`src/rtl/rgmii_tx_pkg.sv`:
```
// Shared definitions for the RGMII transmit formatter: speed codes,
// formatter states and the default idle nibble.
package rgmii_tx_pkg;

    localparam logic [1:0] SPD_10       = 2'b00;
    localparam logic [1:0] SPD_100      = 2'b01;
    localparam logic [1:0] SPD_1000     = 2'b10;
    localparam logic [1:0] SPD_1000_ALT = 2'b11;

    localparam logic [3:0] IDLE_TXD_DEFAULT = 4'h0;

    // IDLE: nothing sent last edge; ONE: a full byte sent (gigabit);
    // LO: high nibble sent, ready for the next byte (10/100);
    // HI: low nibble sent, high nibble still pending (10/100).
    typedef enum logic [1:0] {
        IDLE = 2'd0,
        ONE  = 2'd1,
        LO   = 2'd2,
        HI   = 2'd3
    } tx_state_t;

    // Both 2'b10 and the reserved 2'b11 select byte-per-cycle operation.
    function automatic logic is_gig(input logic [1:0] spd);
        return (spd == SPD_1000) || (spd == SPD_1000_ALT);
    endfunction

endpackage

```
`src/rtl/rgmii_frame_cnt.sv`:
```
// Saturating frame counter; holds at all-ones instead of wrapping.
module rgmii_frame_cnt #(
    parameter int CNT_W = 16
) (
    input  logic             clk,
    input  logic             rst,
    input  logic             inc,
    output logic [CNT_W-1:0] cnt
);

    logic [CNT_W-1:0] cnt_reg;
    logic [CNT_W-1:0] cnt_next;

    // Increment unless already saturated.
    always_comb begin
        cnt_next = cnt_reg;
        if (inc && (cnt_reg != {CNT_W{1'b1}})) begin
            cnt_next = cnt_reg + CNT_W'(1);
        end
    end

    // Counter register.
    always_ff @(posedge clk or posedge rst) begin
        if (rst) begin
            cnt_reg <= '0;
        end else begin
            cnt_reg <= cnt_next;
        end
    end

    assign cnt = cnt_reg;

endmodule

```
`src/rtl/rgmii_tx_fmt.sv`:
```
// GMII byte stream to RGMII DDR-cell inputs. Gigabit sends a byte per
// cycle split across both edges; 10/100 sends the low nibble then the
// high nibble on consecutive cycles, each duplicated on both edges.
module rgmii_tx_fmt
    import rgmii_tx_pkg::*;
#(
    parameter logic [3:0] IDLE_TXD = IDLE_TXD_DEFAULT,
    parameter int         CNT_W    = 16
) (
    input  logic             C,
    input  logic             R,
    input  logic [1:0]       SPEED,
    input  logic             IN_VALID,
    output logic             IN_READY,
    input  logic [7:0]       GMII_TXD,
    input  logic             GMII_TX_EN,
    input  logic             GMII_TX_ER,
    output logic [3:0]       TXD_D1,
    output logic [3:0]       TXD_D2,
    output logic             CTL_D1,
    output logic             CTL_D2,
    output logic             ERR,
    output logic [CNT_W-1:0] FRAME_CNT
);

    tx_state_t  state_reg, state_next;
    logic [1:0] spd_reg, spd_next;
    logic       frame_reg, frame_next;
    logic [3:0] hi_reg, hi_next;
    logic       hi_en_reg, hi_en_next;
    logic       hi_er_reg, hi_er_next;
    logic [3:0] txd_d1_reg, txd_d1_next;
    logic [3:0] txd_d2_reg, txd_d2_next;
    logic       ctl_d1_reg, ctl_d1_next;
    logic       ctl_d2_reg, ctl_d2_next;
    logic       err_reg, err_next;
    logic       accept;
    logic       overrun;
    logic       cnt_inc;

    // Ready depends only on state: no room while a high nibble is pending.
    assign IN_READY = (state_reg != HI);
    assign accept   = IN_VALID && IN_READY;
    assign overrun  = IN_VALID && !IN_READY;

    // Next-state, next-output and frame tracking.
    always_comb begin
        state_next  = IDLE;
        spd_next    = spd_reg;
        frame_next  = frame_reg;
        hi_next     = hi_reg;
        hi_en_next  = hi_en_reg;
        hi_er_next  = hi_er_reg;
        txd_d1_next = IDLE_TXD;
        txd_d2_next = IDLE_TXD;
        ctl_d1_next = 1'b0;
        ctl_d2_next = 1'b0;
        err_next    = err_reg || overrun;
        cnt_inc     = 1'b0;

        // Speed changes are only picked up between frames.
        if ((state_reg == IDLE) && !frame_reg) begin
            spd_next = SPEED;
        end

        if (state_reg == HI) begin
            // Emit the pending high nibble; a colliding byte poisons its
            // CTL_D2 so the receiver sees an error on this nibble.
            state_next  = LO;
            txd_d1_next = hi_reg;
            txd_d2_next = hi_reg;
            ctl_d1_next = hi_en_reg;
            ctl_d2_next = overrun ? ~hi_en_reg : (hi_en_reg ^ hi_er_reg);
        end else if (accept) begin
            ctl_d1_next = GMII_TX_EN;
            ctl_d2_next = GMII_TX_EN ^ GMII_TX_ER;
            if (is_gig(spd_reg)) begin
                state_next  = ONE;
                txd_d1_next = GMII_TXD[3:0];
                txd_d2_next = GMII_TXD[7:4];
            end else begin
                state_next  = HI;
                txd_d1_next = GMII_TXD[3:0];
                txd_d2_next = GMII_TXD[3:0];
                hi_next     = GMII_TXD[7:4];
                hi_en_next  = GMII_TX_EN;
                hi_er_next  = GMII_TX_ER;
            end
            if (GMII_TX_EN) begin
                frame_next = 1'b1;
            end else if (frame_reg) begin
                frame_next = 1'b0;
                cnt_inc    = 1'b1;
            end
        end
    end

    // State and output registers; reset abandons any frame in flight.
    always_ff @(posedge C or posedge R) begin
        if (R) begin
            state_reg  <= IDLE;
            spd_reg    <= SPD_1000;
            frame_reg  <= 1'b0;
            hi_reg     <= 4'h0;
            hi_en_reg  <= 1'b0;
            hi_er_reg  <= 1'b0;
            txd_d1_reg <= IDLE_TXD;
            txd_d2_reg <= IDLE_TXD;
            ctl_d1_reg <= 1'b0;
            ctl_d2_reg <= 1'b0;
            err_reg    <= 1'b0;
        end else begin
            state_reg  <= state_next;
            spd_reg    <= spd_next;
            frame_reg  <= frame_next;
            hi_reg     <= hi_next;
            hi_en_reg  <= hi_en_next;
            hi_er_reg  <= hi_er_next;
            txd_d1_reg <= txd_d1_next;
            txd_d2_reg <= txd_d2_next;
            ctl_d1_reg <= ctl_d1_next;
            ctl_d2_reg <= ctl_d2_next;
            err_reg    <= err_next;
        end
    end

    assign TXD_D1 = txd_d1_reg;
    assign TXD_D2 = txd_d2_reg;
    assign CTL_D1 = ctl_d1_reg;
    assign CTL_D2 = ctl_d2_reg;
    assign ERR    = err_reg;

    rgmii_frame_cnt #(
        .CNT_W(CNT_W)
    ) u_frame_cnt (
        .clk(C),
        .rst(R),
        .inc(cnt_inc),
        .cnt(FRAME_CNT)
    );

endmodule

```
`config.mk`:
```
export PLATFORM = ihp-sg13g2
export DESIGN_NAME = rgmii_tx_fmt
export DESIGN_NICKNAME = d
export VERILOG_FILES = /design/src/rtl/rgmii_tx_pkg.sv /design/src/rtl/rgmii_frame_cnt.sv /design/src/rtl/rgmii_tx_fmt.sv
export SDC_FILE = /design/constraint.sdc
export NUM_CORES = 1
export LEC_CHECK = 0
export ABC_AREA = 1
export BUFFER_PORTS_ARGS = -buffer_cell sg13g2_buf_4
export CELL_PAD_IN_SITES_DETAIL_PLACEMENT = 0
export CELL_PAD_IN_SITES_GLOBAL_PLACEMENT = 1
export CORE_MARGIN = 24
export CORE_UTILIZATION = 25
export DETAILED_ROUTE_END_ITERATION = 8
export GPL_ROUTABILITY_DRIVEN = 0
export PLACE_DENSITY = 0.54
export SLEW_MARGIN = 30
export SYNTH_ARGS = -nofsm -noshare
export SYNTH_HDL_FRONTEND = slang
export SYNTH_HIERARCHICAL = 1
export SYNTH_SLANG_ARGS = --single-unit
```
`constraint.sdc`:
```
create_clock -name C -period 5.4 [get_ports C]
set_clock_uncertainty 0.2 [all_clocks]
set_input_delay 0.54 -clock C [delete_from_list [all_inputs] [get_ports C]]
set_output_delay 0.54 -clock C [all_outputs]
set_load 0.05 [all_outputs]
```
== Word level (Yosys, flattened, before mapping) ==
Cells that the tools add are included.

* Input bits: 15
* Flip-flop bits (word level): 38
* Output and inout bits: 28

* Equal/unequal tests: 5
* Add/subtract/negate cells: 1
* Reduce and logical (&&, ||, !) cells: 11
* Bitwise operators: 5
* Muxes and demuxes: 18

{| class="wikitable"
|+ Operators by type and width
! kind !! number
|-
| $mux 4 || 5
|-
| $add 16x1->16 const B || 1
|-
| $ne 16x16->1 const B || 1
|-
| $mux 1 || 10
|-
| $eq 2x2->1 const B || 3
|-
| $mux 2 || 3
|-
| $logic_and 1x1->1 || 4
|-
| $not 1->1 || 3
|-
| $reduce_and 3->1 || 1
|-
| $logic_not 1->1 || 2
|-
| $logic_not 2->1 || 1
|-
| $logic_or 1x1->1 || 2
|-
| $ne 2x2->1 const B || 1
|-
| $reduce_and 2->1 || 1
|-
| $xor 1x1->1 || 2
|}

== Longest topological paths before layout ==
Gate-level depths: netlist of the first run.

* Depth in word-level cells: 5
* Mapped depth: 11
* Depth with buffers taken out: 10

== Cells and area by module ==
Netlist of the first run, hierarchy kept.

{| class="wikitable"
|+ By module, submodules not included
! module !! cells each !! area an instance (um^2) !! times used !! seq. area each (um^2)
|-
| rgmii_tx_fmt || 98 || 1658.4 || 1 || 1028.8
|-
| rgmii_frame_cnt || 107 || 1633.0 || 1 || 783.8
|}

== Worst setup path before layout of the first run ==
Ideal clock, no wire load.

* Path kind: flip-flop to flip-flop
* Start point: register u_frame_cnt.cnt_reg[0] (netlist: u_frame_cnt/cnt[0])
* End point: register u_frame_cnt.cnt_reg[0] (netlist: u_frame_cnt/cnt[0])
* Path slack: 3.300 ns
* Library setup time: 0.119 ns
* Arrival time: 1.781 ns
* Path buffers: 1
* Required time: 5.081 ns
* Stages on the path, launching flop included: 12
* Period minus slack after synthesis: 2.100 ns
* Cell sequence: dfrbpq_1 nand2_2 nor3_2 nand4_1 nor3_2 nand3_1 nor3_2 nand3_1 nand2_2 buf_8 nand2_2 nand2_1

* Cells in the longest elaborated chain, start to end: 2
* Elaborated cells on any way between the ends: 3

{| class="wikitable"
|+ RTL lines
! element !! line !! source
|-
| start: declaration || rgmii_frame_cnt.sv:11 || <nowiki>logic [CNT_W-1:0] cnt_reg;</nowiki>
|-
| start signal: assignment || rgmii_frame_cnt.sv:27 || <nowiki>cnt_reg <= cnt_next;</nowiki>
|-
| branches (longest 2 deep; another with $add 16x1->16) || - ||
|}

Several ways; the timed one is not identified.
A chain may end at the register's enable or synchronous reset.

== Worst setup path after layout of the first run ==
* Start point: register u_frame_cnt.cnt_reg[0] (netlist: u_frame_cnt/cnt[0])
* End point: register u_frame_cnt.cnt_reg[11] (netlist: u_frame_cnt/cnt[11])

Same word-level chain as after synthesis.

==> impl_results.md, run 1 <==
- Status: finished clean
- Delay-heaviest family, CP: simple AND/OR/NAND/NOR gates
- Largest net degree at the start of global routing: 9
- Post-route minimum period: about 2.7 ns
- Pwr dens: between 200 and 250 mW/mm^2
- Final setup viols: 0
- Largest register FFs: 16
- Critical-path cell list: nand2_2, nor3_2, nand4_1, nor3_2, nand3_1, nor3_2, nand3_1, nand2_2, buf_1, nand2_1, nand2_1
- Crit path arrival time: roughly 2.6 ns
- Vias in the first global route: 1589
- Layout overhead on the synthesized area: 22.93%
- Max Slew Vio Count: 0
- TritonRoute pass-1 iters: 4
- Rel. slew slack: 0.8545
- Buf/Inv on CP: 1
- CP max FO: 8
- Slowest-stage cell, CP: nand3_1
- Max Freq: between 300 and 400 MHz
- Root Buffer: buf_4
- Final Routed Wirelength: 6705 um
- Synth cell types: 21
- Syn_area_per_cell: ~16 um^2
- N_taps: 0
- Most used cell, CP: nor3_2
- PortBufs: between 40 and 50
- Clk sink count: 37
- Most frequent cells in the layout: nand2_1 (52), buf_4 (50), dfrbpq_1 (37)
- PostCTS Resize Cnt: 0
- Iteration-0 DRC Markers: 78
- Residual DRC count: 0
- # hold bufs at CTS: 0
- RSZ-0062 raised after global routing: false
- Clock Latency Late Sink: 0.23 ns
- Total global-route track usage: 0.03736
- Ys Warns: 4
- Ports: 43
- GRT overflow: 0
- CTS clock-pin slew for the worst setup and hold paths: approximately 0.05 ns
- Post-synthesis net count: 220
- FP Rows: 29
- Dpl hpwl: 5196 um
- Final period util: 0.5008
- Share of layout cells above drive strength 1: 0.2604
- Cell count after synthesis: 205
- Post-Layout Cell Count: 265
- Leakage: ~550 nW
- Synthesized area: 0.003291 mm^2
- Register area share after synthesis: 0.5507
- Max cap viols: 0
- Post-CTS Setup Inserts: 0
- Commonest non-fill, non-tap cell in the layout: nand2_1
- Final Hold Violating Endpoints: 0
- Drt via density: 5.358
- Placed insts: around 250
- Worst vdd ir: roughly 0.0017 V
- Worst-Margin Slew: between 0.3 and 0.4 ns
- Post-route ant nets: 0
- Initial antenna violation count: 0
- Die height: 162.7 um
- Global-route wire length before repair: between 10000 and 15000 um
- Final WS setup: ~2.7 ns
- WP data required: ~5.3 ns
- CP max stage delay: between 0.3 and 0.4 ns
- Core Region: approximately 0.013 mm^2
- Synthesis-stage register bit count: 37
- DR vias: roughly 1400
- Main synth FF type: dfrbpq_1
- Initial Utilization: 0.2617
- Design Area, Final: approximately 0.0040 mm^2
- Min-Delay Path Class: reg -> reg
- TritonCTS Buffers: 9
- Routed len/inst: approximately 25 um
- Final nets: approximately 280
- Die area: between 0.02 and 0.03 mm^2
- WS Path Type: reg -> reg
- Min Hold Slack: around 0.094 ns
- # diodes: 0
- Startpoint types: flop
- Crit end category: flop
- Pins over their fanout limit: 0
- CTS Buffer Depth: 2
- Die width: 162.7 um
- Post-DP Area: ~0.0039 mm^2
- Place WS: between 2 and 3 ns
- CTS tree: built
- H-tree level count: 3
- Setup_tns: 0 ns
-- cells by family (layout without fill, tap and decap cells) --
group,after synthesis,count (layout),synth area share
xor gates and xnor gates,9,9,0.03969
AOI/OAI and AO/OA,18,18,0.05072
DFF,37,37,0.5507
buffers and inverters,28,88,0.06229
and+or+nand+nor,113,113,0.2966
-- cell usage after synthesis, types with 3 or more instances --
cell	instances	area, um^2
nand4_1	7	76.20
nand2_2	14	152.4
buf_2	3	27.22
xnor2_1	4	58.06
inv_1	20	108.9
nor2_1	8	58.06
o21ai_1	10	90.72
dfrbpq_1	37	1813
nor3_2	3	48.99
xor2_1	5	72.58
nand2_1	52	377.4
nand3_1	19	172.4
a21oi_1	7	63.50
nor2b_1	5	45.36
-- per-stage QoR --
step / power, mW / util
2_1_floorplan: 0.6217 / -
3_3_place_gp: 0.7010 / 0.3101
3_5_place_dp: 0.7015 / 0.3101
4_1_cts: 0.8309 / 0.3217
5_1_grt: 0.8651 / 0.3217
6_report: 0.8210 / 0.3217
-- cell type report --
| class | count | area, um^2 |
|---|---|---|
| Fill cell | 851 | 8529 |
| Sequential cell | 37 | 1813 |
| Multi-Input combinational cell | 140 | 1274 |
| Timing Repair Buffer | 54 | 689.5 |
| Clock buffer | 9 | 130.6 |
| Inverter | 22 | 123.4 |
| Clock inverter | 3 | 16.33 |
-- worst reg2reg max path: stages (launching register included) --
cell	delay [ns]
dfrbpq_1	0.26
nand2_2	0.11
nor3_2	0.14
nand4_1	0.28
nor3_2	0.19
nand3_1	0.22
nor3_2	0.19
nand3_1	0.37
nand2_2	0.23
buf_1	0.26
nand2_1	0.09
nand2_1	0.04
-- path summary, 6_finish.rpt --
| kind | from | to | slack [ns] | cells past startpoint |
|---|---|---|---|---|
| setup / recovery | u_frame_cnt/cnt[0] | u_frame_cnt/cnt[11] | 2.70 | 11 |
| hold / removal | hi_reg[2] | hi_reg[2] | 0.09 | 2 |
| setup reg to reg | u_frame_cnt/cnt[0] | u_frame_cnt/cnt[11] | 2.70 | 11 |
| hold reg to reg | hi_reg[2] | hi_reg[2] | 0.09 | 2 |
| max in group asynchronous | R | TXD_D1[0] | 4.19 | 4 |
| min in group asynchronous | R | hi_reg[0] | 0.41 | 2 |
-- metal layers --
metal,vias up,wire (um),GRT usage
Metal2,613,3674,0.09158
Metal4,0,10,0
Metal3,4,3019,0.06115
Metal1,803,-,-
Metal5,-,0,0
-- report_power, final --
group          internal (mW)  switching, mW
combinational         0.0754          0.132
clock                 0.0627         0.0646
sequential             0.457         0.0287
total                  0.595          0.225
(Power assumes the default switching activity.)
==> run 2: changes to the inputs <==
clock period = 2.8 ns   (was 5.4 ns; I/O delays follow)
==> run 2 against run 1 <==
Sequential share of layout area fell by 0.52 points. Hold slack got worse by 0.070 ns. First-iteration DRC count fell by 29%. Final cell count rose by 1.1%. Sequential cell count did not move. Critical endpoint is now u_frame_cnt/cnt[5].
==> impl_results.md, run 2 (same netlist as run 1, synthesis figures left out) <==
- Sequential share of power: 0.590 (was 0.592)
- R2R setup slack: 0.64 ns (was 2.70 ns)
- Most frequent cells in the layout: nand2_1 (52), buf_4 (50), dfrbpq_1 (37) (unchanged)
- Design Area, Final: 0.004093 mm^2 (was 0.004046 mm^2)
- Worst Reg-to-Reg Cells: 11 (unchanged)
- Post-route ant nets: 0 (unchanged)
- WP data required: 2.72 ns (was 5.31 ns)
- Largest register FFs: 16 (unchanged)
- Dpl hpwl: 5139 um (was 5196 um)
- TritonCTS Buffers: 9 (unchanged)
- Final period util: 0.7709 (was 0.5008)
- Crit end category: flop (unchanged)
- Fillers: 842 (was 851)
- H-tree level count: 3 (unchanged)
- Root Buffer: buf_4 (unchanged)
- PostCTS Resize Cnt: 0 (unchanged)
- Post-CTS Setup Inserts: 0 (unchanged)
- Final setup viols: 0 (unchanged)
- R2R Path Start: u_frame_cnt/cnt[0] (unchanged)
- Pwr dens: 386.0 mW/mm^2 (was 202.9 mW/mm^2)
- Leakage: 549.3 nW (was 550.6 nW)
- Share of layout cells above drive strength 1: 0.2612 (was 0.2604)
- Commonest non-fill, non-tap cell in the layout: nand2_1 (unchanged)
- Vias in the first global route: 1572 (was 1589)
- Max Freq: 463.3 MHz (was 369.8 MHz)
- Slowest-stage cell, CP: dfrbpq_1 (was nand3_1)
- Die area: 0.02648 mm^2 (unchanged)
- Ports: 43 (unchanged)
- Final Hold Violating Endpoints: 0 (unchanged)
- Post-DP Area: 0.003930 mm^2 (was 0.003899 mm^2)
- Logic pwr share: 0.253 (about the same)
- Max Slew Vio Count: 0 (unchanged)
- CTS tree: built (unchanged)
- N_taps: 0 (unchanged)
- Final WS setup: 0.6415 ns (was 2.696 ns)
- Critical Path Start: u_frame_cnt/cnt[0] (unchanged)
- # hold bufs at CTS: 1 (was 0)
- Min-Delay Path Class: in -> reg (was reg -> reg)
- CP max FO: 8 (unchanged)
- Internal: 1.151 mW (was 0.5952 mW)
- Iteration-0 DRC Markers: 55 (was 78)
- Routed len/inst: 24.57 um (was 25.30 um)
- Worst vdd ir: 0.003683 V (was 0.001700 V)
- Switching Fraction: 0.2715 (was 0.2744)
- Startpoint types: flop (unchanged)
- Core Region: 0.01258 mm^2 (unchanged)
- Final nets: 282 (was 279)
- Total global-route track usage: 0.03630 (was 0.03736)
- Pins over their fanout limit: 0 (unchanged)
- Area of the multi-input gates: 0.001274 mm^2 (unchanged)
- CTS Buffer Depth: 2 (unchanged)
- TritonRoute pass-1 iters: 4 (unchanged)
- Status: finished clean (unchanged)
- GRT overflow: 0 (unchanged)
- Drt via density: 5.422 (was 5.358)
- Worst-Margin Slew: 0.3133 ns (was 0.3649 ns)
- Setup_tns: 0 ns (unchanged)
- Clk pwr share: 0.157 (was 0.156)
- Critical-path cell list: nand2_2, nor3_2, nand4_1, nor3_2, nand3_1, nor3_2, nand3_1, buf_1, buf_1, nand3_1, nand2_1 (was nand2_2, nor3_2, nand4_1, nor3_2, nand3_1, nor3_2, nand3_1, nand2_2, buf_1, nand2_1, nand2_1)
- Crit path arrival time: 2.07 ns (was 2.61 ns)
- RSZ-0062 raised after global routing: false (unchanged)
- CP max stage delay: 0.25 ns (was 0.37 ns)
- Clock Latency Late Sink: 0.23 ns (about the same)
- Final Routed Wirelength: 6584 um (was 6705 um)
- FP Rows: 29 (unchanged)
- Die height: 162.7 um (unchanged)
- Layout overhead on the synthesized area: 24.37% (was 22.93%)
- Global-route wire length before repair: 10450 um (was 10730 um)
- Initial antenna violation count: 0 (unchanged)
- Worst setup path end: u_frame_cnt/cnt[5] (was u_frame_cnt/cnt[11])
- FF-to-FF End: u_frame_cnt/cnt[5] (was u_frame_cnt/cnt[11])
- Place WS: 0.5948 ns (was 2.626 ns)
- PortBufs: 41 (unchanged)
- Sequential standard cell area: 0.001813 mm^2 (unchanged)
- WS Path Type: reg -> reg (unchanged)
- Net Sw Power: 0.4289 mW (was 0.2253 mW)
- Initial Utilization: 0.2617 (unchanged)
- # diodes: 0 (unchanged)
- DR vias: 1453 (was 1420)
- Max cap viols: 0 (unchanged)
- Residual DRC count: 0 (unchanged)
- Worst Hold Depth: 3 (was 2)
- Largest net degree at the start of global routing: 9 (unchanged)
- Final core occ: 0.3255 (was 0.3217)
- Post-route minimum period: 2.159 ns (was 2.704 ns)
- CTS clock-pin slew for the worst setup and hold paths: 0.04 ns (was 0.05 ns)
- Rel. slew slack: 0.8750 (was 0.8545)
- Die width: 162.7 um (unchanged)
- Clk sink count: 37 (unchanged)
==> run 2: changes by cell type in the layout (fill, tap and decap cells not counted) <==
cell / change
buf_1: +1
buf_8: +1
dlygate4sd3_1: +1
==> run 2: cell type report <==
cell class | count | area share
flip-flops and latches | 37 | 0.4428
multi-input cells | 140 | 0.3112
repair buffers | 57 | 0.1800
clock buffers | 9 | 0.03191
inverters | 22 | 0.03014
clock inverters | 3 | 0.003989
==> run 2: how the worst min path moves through the flow <==
| stage | startpoint | end | slack [ns] |
|---|---|---|---|
| finish | GMII_TXD[6] | hi_reg[2] | 0.02 |
| detailed placement | ERR | ERR | 0.08 |
| global route | GMII_TXD[5] | hi_reg[1] | 0.002 |
| global placement | hi_reg[1] | hi_reg[1] | 0.08 |
| floorplan | hi_reg[0] | hi_reg[0] | 0.07 |
| CTS | GMII_TXD[6] | hi_reg[2] | 0.01 |
==> run 2: metrics by stage <==
stage,std cells,hold WS [ns],power [mW]
5_1_grt,268,0.001701,1.671
3_3_place_gp,255,0.07759,1.350
2_1_floorplan,205,0.06573,1.199
4_1_cts,268,0.01353,1.605
6_report,268,0.02479,1.580
3_5_place_dp,255,0.07886,1.351
==> run 2: critical path, delay by kind of cell, from the launching register on <==
kind	cells	cell delay, ns
simple gates	9	1.27
flops	1	0.25
buf+inv	2	0.33
==> run 2: metal layers <==
metal / vias up / global-route usage / routed length, um
Metal5: - / 0 / 0
Metal4: 0 / 0 / 40
Metal3: 12 / 0.05982 / 2961
Metal2: 622 / 0.08849 / 3582
Metal1: 819 / - / -
==> run 2: power groups by stage <==
stage / combinational [mW] / sequential, mW / clock, mW
2_1_floorplan: 0.156 / 1.04 / 0
3_3_place_gp: 0.407 / 0.943 / 0
3_5_place_dp: 0.408 / 0.943 / 0
4_1_cts: 0.410 / 0.934 / 0.261
5_1_grt: 0.446 / 0.944 / 0.282
6_report: 0.400 / 0.932 / 0.248
==> run 3: changes to the inputs <==
clock period = 2.1 ns   (was 2.8 ns; I/O delays follow)
==> run 3 against run 2 <==
Cell area rose by 6.0%. Core utilization rose by 1.9 points. Wire length rose by 3.1%. Setup slack got worse by 0.43 ns. Sequential cell count did not move. Non-clock buffer count up 18. Critical path depth increased by 1. Maximum frequency is 14% higher. Sequential power grew 33%. First-iteration DRC count up 87%.
==> impl_results.md, run 3 (same netlist as run 1, synthesis figures left out) <==
- PortBufs: 41 (unchanged)
- Routed length on Metal4: 13 um (was 40 um)
- Worst Hold Depth: 3 (unchanged)
- Die width: 162.7 um (unchanged)
- Post-route minimum period: 1.891 ns (was 2.159 ns)
- Crit path arrival time: 1.81 ns (was 2.07 ns)
- WP data required: 2.02 ns (was 2.72 ns)
- Drt via density: 5.262 (was 5.422)
- Setup_tns: 0 ns (unchanged)
- R2R Path Start: u_frame_cnt/cnt[1] (was u_frame_cnt/cnt[0])
- DR vias: 1505 (was 1453)
- Crit end category: flop (unchanged)
- Critical Path Start: u_frame_cnt/cnt[1] (was u_frame_cnt/cnt[0])
- N_taps: 0 (unchanged)
- Pins over their fanout limit: 0 (unchanged)
- TritonCTS Buffers: 9 (unchanged)
- Largest register FFs: 16 (unchanged)
- Dpl hpwl: 5181 um (was 5139 um)
- Metal3 WL: 2945 um (was 2961 um)
- Post-route ant nets: 0 (unchanged)
- Layout overhead on the synthesized area: 31.81% (was 24.37%)
- Worst setup path end: u_frame_cnt/cnt[10] (was u_frame_cnt/cnt[5])
- Final Routed Wirelength: 6787 um (was 6584 um)
- Post-CTS Setup Inserts: 0 (unchanged)
- Worst-Margin Slew: 0.3236 ns (was 0.3133 ns)
- Rel. slew slack: 0.8709 (was 0.8750)
- Ports: 43 (unchanged)
- Leakage: 536.4 nW (was 549.3 nW)
- Min-Delay Path Class: in -> reg (unchanged)
- Global-route wire length before repair: 10760 um (was 10450 um)
- Vias in the first global route: 1629 (was 1572)
- Commonest non-fill, non-tap cell in the layout: nand2_1 (unchanged)
- Startpoint types: flop (unchanged)
- WS Path Type: reg -> reg (unchanged)
- Max cap viols: 0 (unchanged)
- Initial antenna violation count: 0 (unchanged)
- Largest net degree at the start of global routing: 9 (unchanged)
- Max Slew Vio Count: 0 (unchanged)
- # diodes: 0 (unchanged)
- Worst Reg-to-Reg Cells: 12 (was 11)
- Final period util: 0.9003 (was 0.7709)
- Fillers: 846 (was 842)
- R2R setup slack: 0.21 ns (was 0.64 ns)
- GRT overflow: 0 (unchanged)
- Residual DRC count: 0 (unchanged)
- Clk sink count: 37 (unchanged)
- Status: finished clean (unchanged)
- H-tree level count: 3 (unchanged)
- Die height: 162.7 um (unchanged)
- Initial Utilization: 0.2617 (unchanged)
- TritonRoute pass-1 iters: 4 (unchanged)
- Share of layout cells above drive strength 1: 0.2552 (was 0.2612)
- Clock Latency Late Sink: 0.23 ns (about the same)
- Core Region: 0.01258 mm^2 (unchanged)
- Root Buffer: buf_4 (unchanged)
- Most frequent cells in the layout: nand2_1 (52), buf_4 (50), dfrbpq_1 (36) (was nand2_1 (52), buf_4 (50), dfrbpq_1 (37))
- Length of routed wiring on Metal2: 3828 um (was 3582 um)
- Routed len/inst: 23.73 um (was 24.57 um)
- Max Freq: 528.9 MHz (was 463.3 MHz)
- CTS Buffer Depth: 2 (unchanged)
- Final Hold Violating Endpoints: 0 (unchanged)
- FP Rows: 29 (unchanged)
- Final nets: 300 (was 282)
- Die area: 0.02648 mm^2 (unchanged)
- FF-to-FF End: u_frame_cnt/cnt[10] (was u_frame_cnt/cnt[5])
- RSZ-0062 raised after global routing: false (unchanged)
- Worst vdd ir: 0.01101 V (was 0.003683 V)
- Final setup viols: 0 (unchanged)
- CP max FO: 8 (unchanged)
- Final core occ: 0.3450 (was 0.3255)
- Total global-route track usage: 0.03773 (was 0.03630)
- Pwr dens: 493.1 mW/mm^2 (was 386.0 mW/mm^2)
- CTS tree: built (unchanged)
- CTS clock-pin slew for the worst setup and hold paths: 0.04 ns (about the same)
- Iteration-0 DRC Markers: 103 (was 55)
-- run 3: changes by cell type in the layout (fill, tap and decap cells not counted), sizes merged --
cell,delta
dlygate4sd3,+12
buf,+6
-- run 3: critical path: stages (launching register included) --
cell and delay (ns):
dfrbpq_1 0.24, nand2_2 0.10, nor3_2 0.09, nand4_1 0.17, nor3_2 0.11, nand3_1 0.13
nor3_2 0.10, nand3_1 0.13, nand2_2 0.13, buf_8 0.10, buf_2 0.15, nand2_1 0.08
nand2_1 0.04
-- run 3: repair_timing --
| action | CTS | global route |
|---|---|---|
| resized for setup | 0 | 1 |
| hold endpoints to repair | 13 | 0 |
| endpoints found under the setup margin | 0 | 8 |
| hold buffers | 13 | 0 |
-- run 3: worst min path at each step --
stage / start / endpoint / slack [ns]
2_1_floorplan: hi_reg[0] / hi_reg[0] / 0.07
4_1_cts: R / u_frame_cnt/cnt[5] / 0.04
3_3_place_gp: hi_reg[3] / hi_reg[3] / 0.08
5_1_grt: IN_VALID / TXD_D1[1] / 0.04
3_5_place_dp: hi_reg[2] / hi_reg[2] / 0.08
6_report: IN_VALID / TXD_D1[1] / 0.04
-- run 3: final cells by class --
type / count / area [um^2] / share of cell area
clock inverters: 3 / 16.33 / 0.003764
clock buffers: 9 / 130.6 / 0.03011
multi-input cells: 140 / 1274 / 0.2936
flip-flops and latches: 37 / 1814 / 0.4182
repair buffers: 75 / 979.8 / 0.2258
inverters: 22 / 123.4 / 0.02844
-- run 3: through the flow --
stage | setup WS (ns) | instances | total power [mW] | hold slack [ns] | instance area [um^2]
final | 0.2094 | 286 | 2.139 | 0.04133 | 4338
after global routing | 0.07368 | 286 | 2.252 | 0.03615 | 4338
after CTS | 0.06143 | 286 | 2.163 | 0.04066 | 4336
after detailed placement | 0.08763 | 261 | 1.808 | 0.08074 | 3977
after global placement | 0.3113 | 260 | 1.803 | 0.07745 | 3970
after floorplan | 0.01110 | 205 | 1.600 | 0.06573 | 3293
-- run 3: layer usage --
metal	global-route usage	vias to the layer above	share of wire
Metal1	-	851	-
Metal2	0.09897	644	0.56
Metal3	0.05677	10	0.43
Metal4	0	0	0.0019
Metal5	0	-	0
-- run 3: power breakdown --
group	switching (mW)	total (mW)	internal, mW
Clock	0.171	0.332	0.161
Combinational	0.348	0.563	0.215
Sequential	0.0667	1.24	1.18
Total	0.586	2.14	1.55
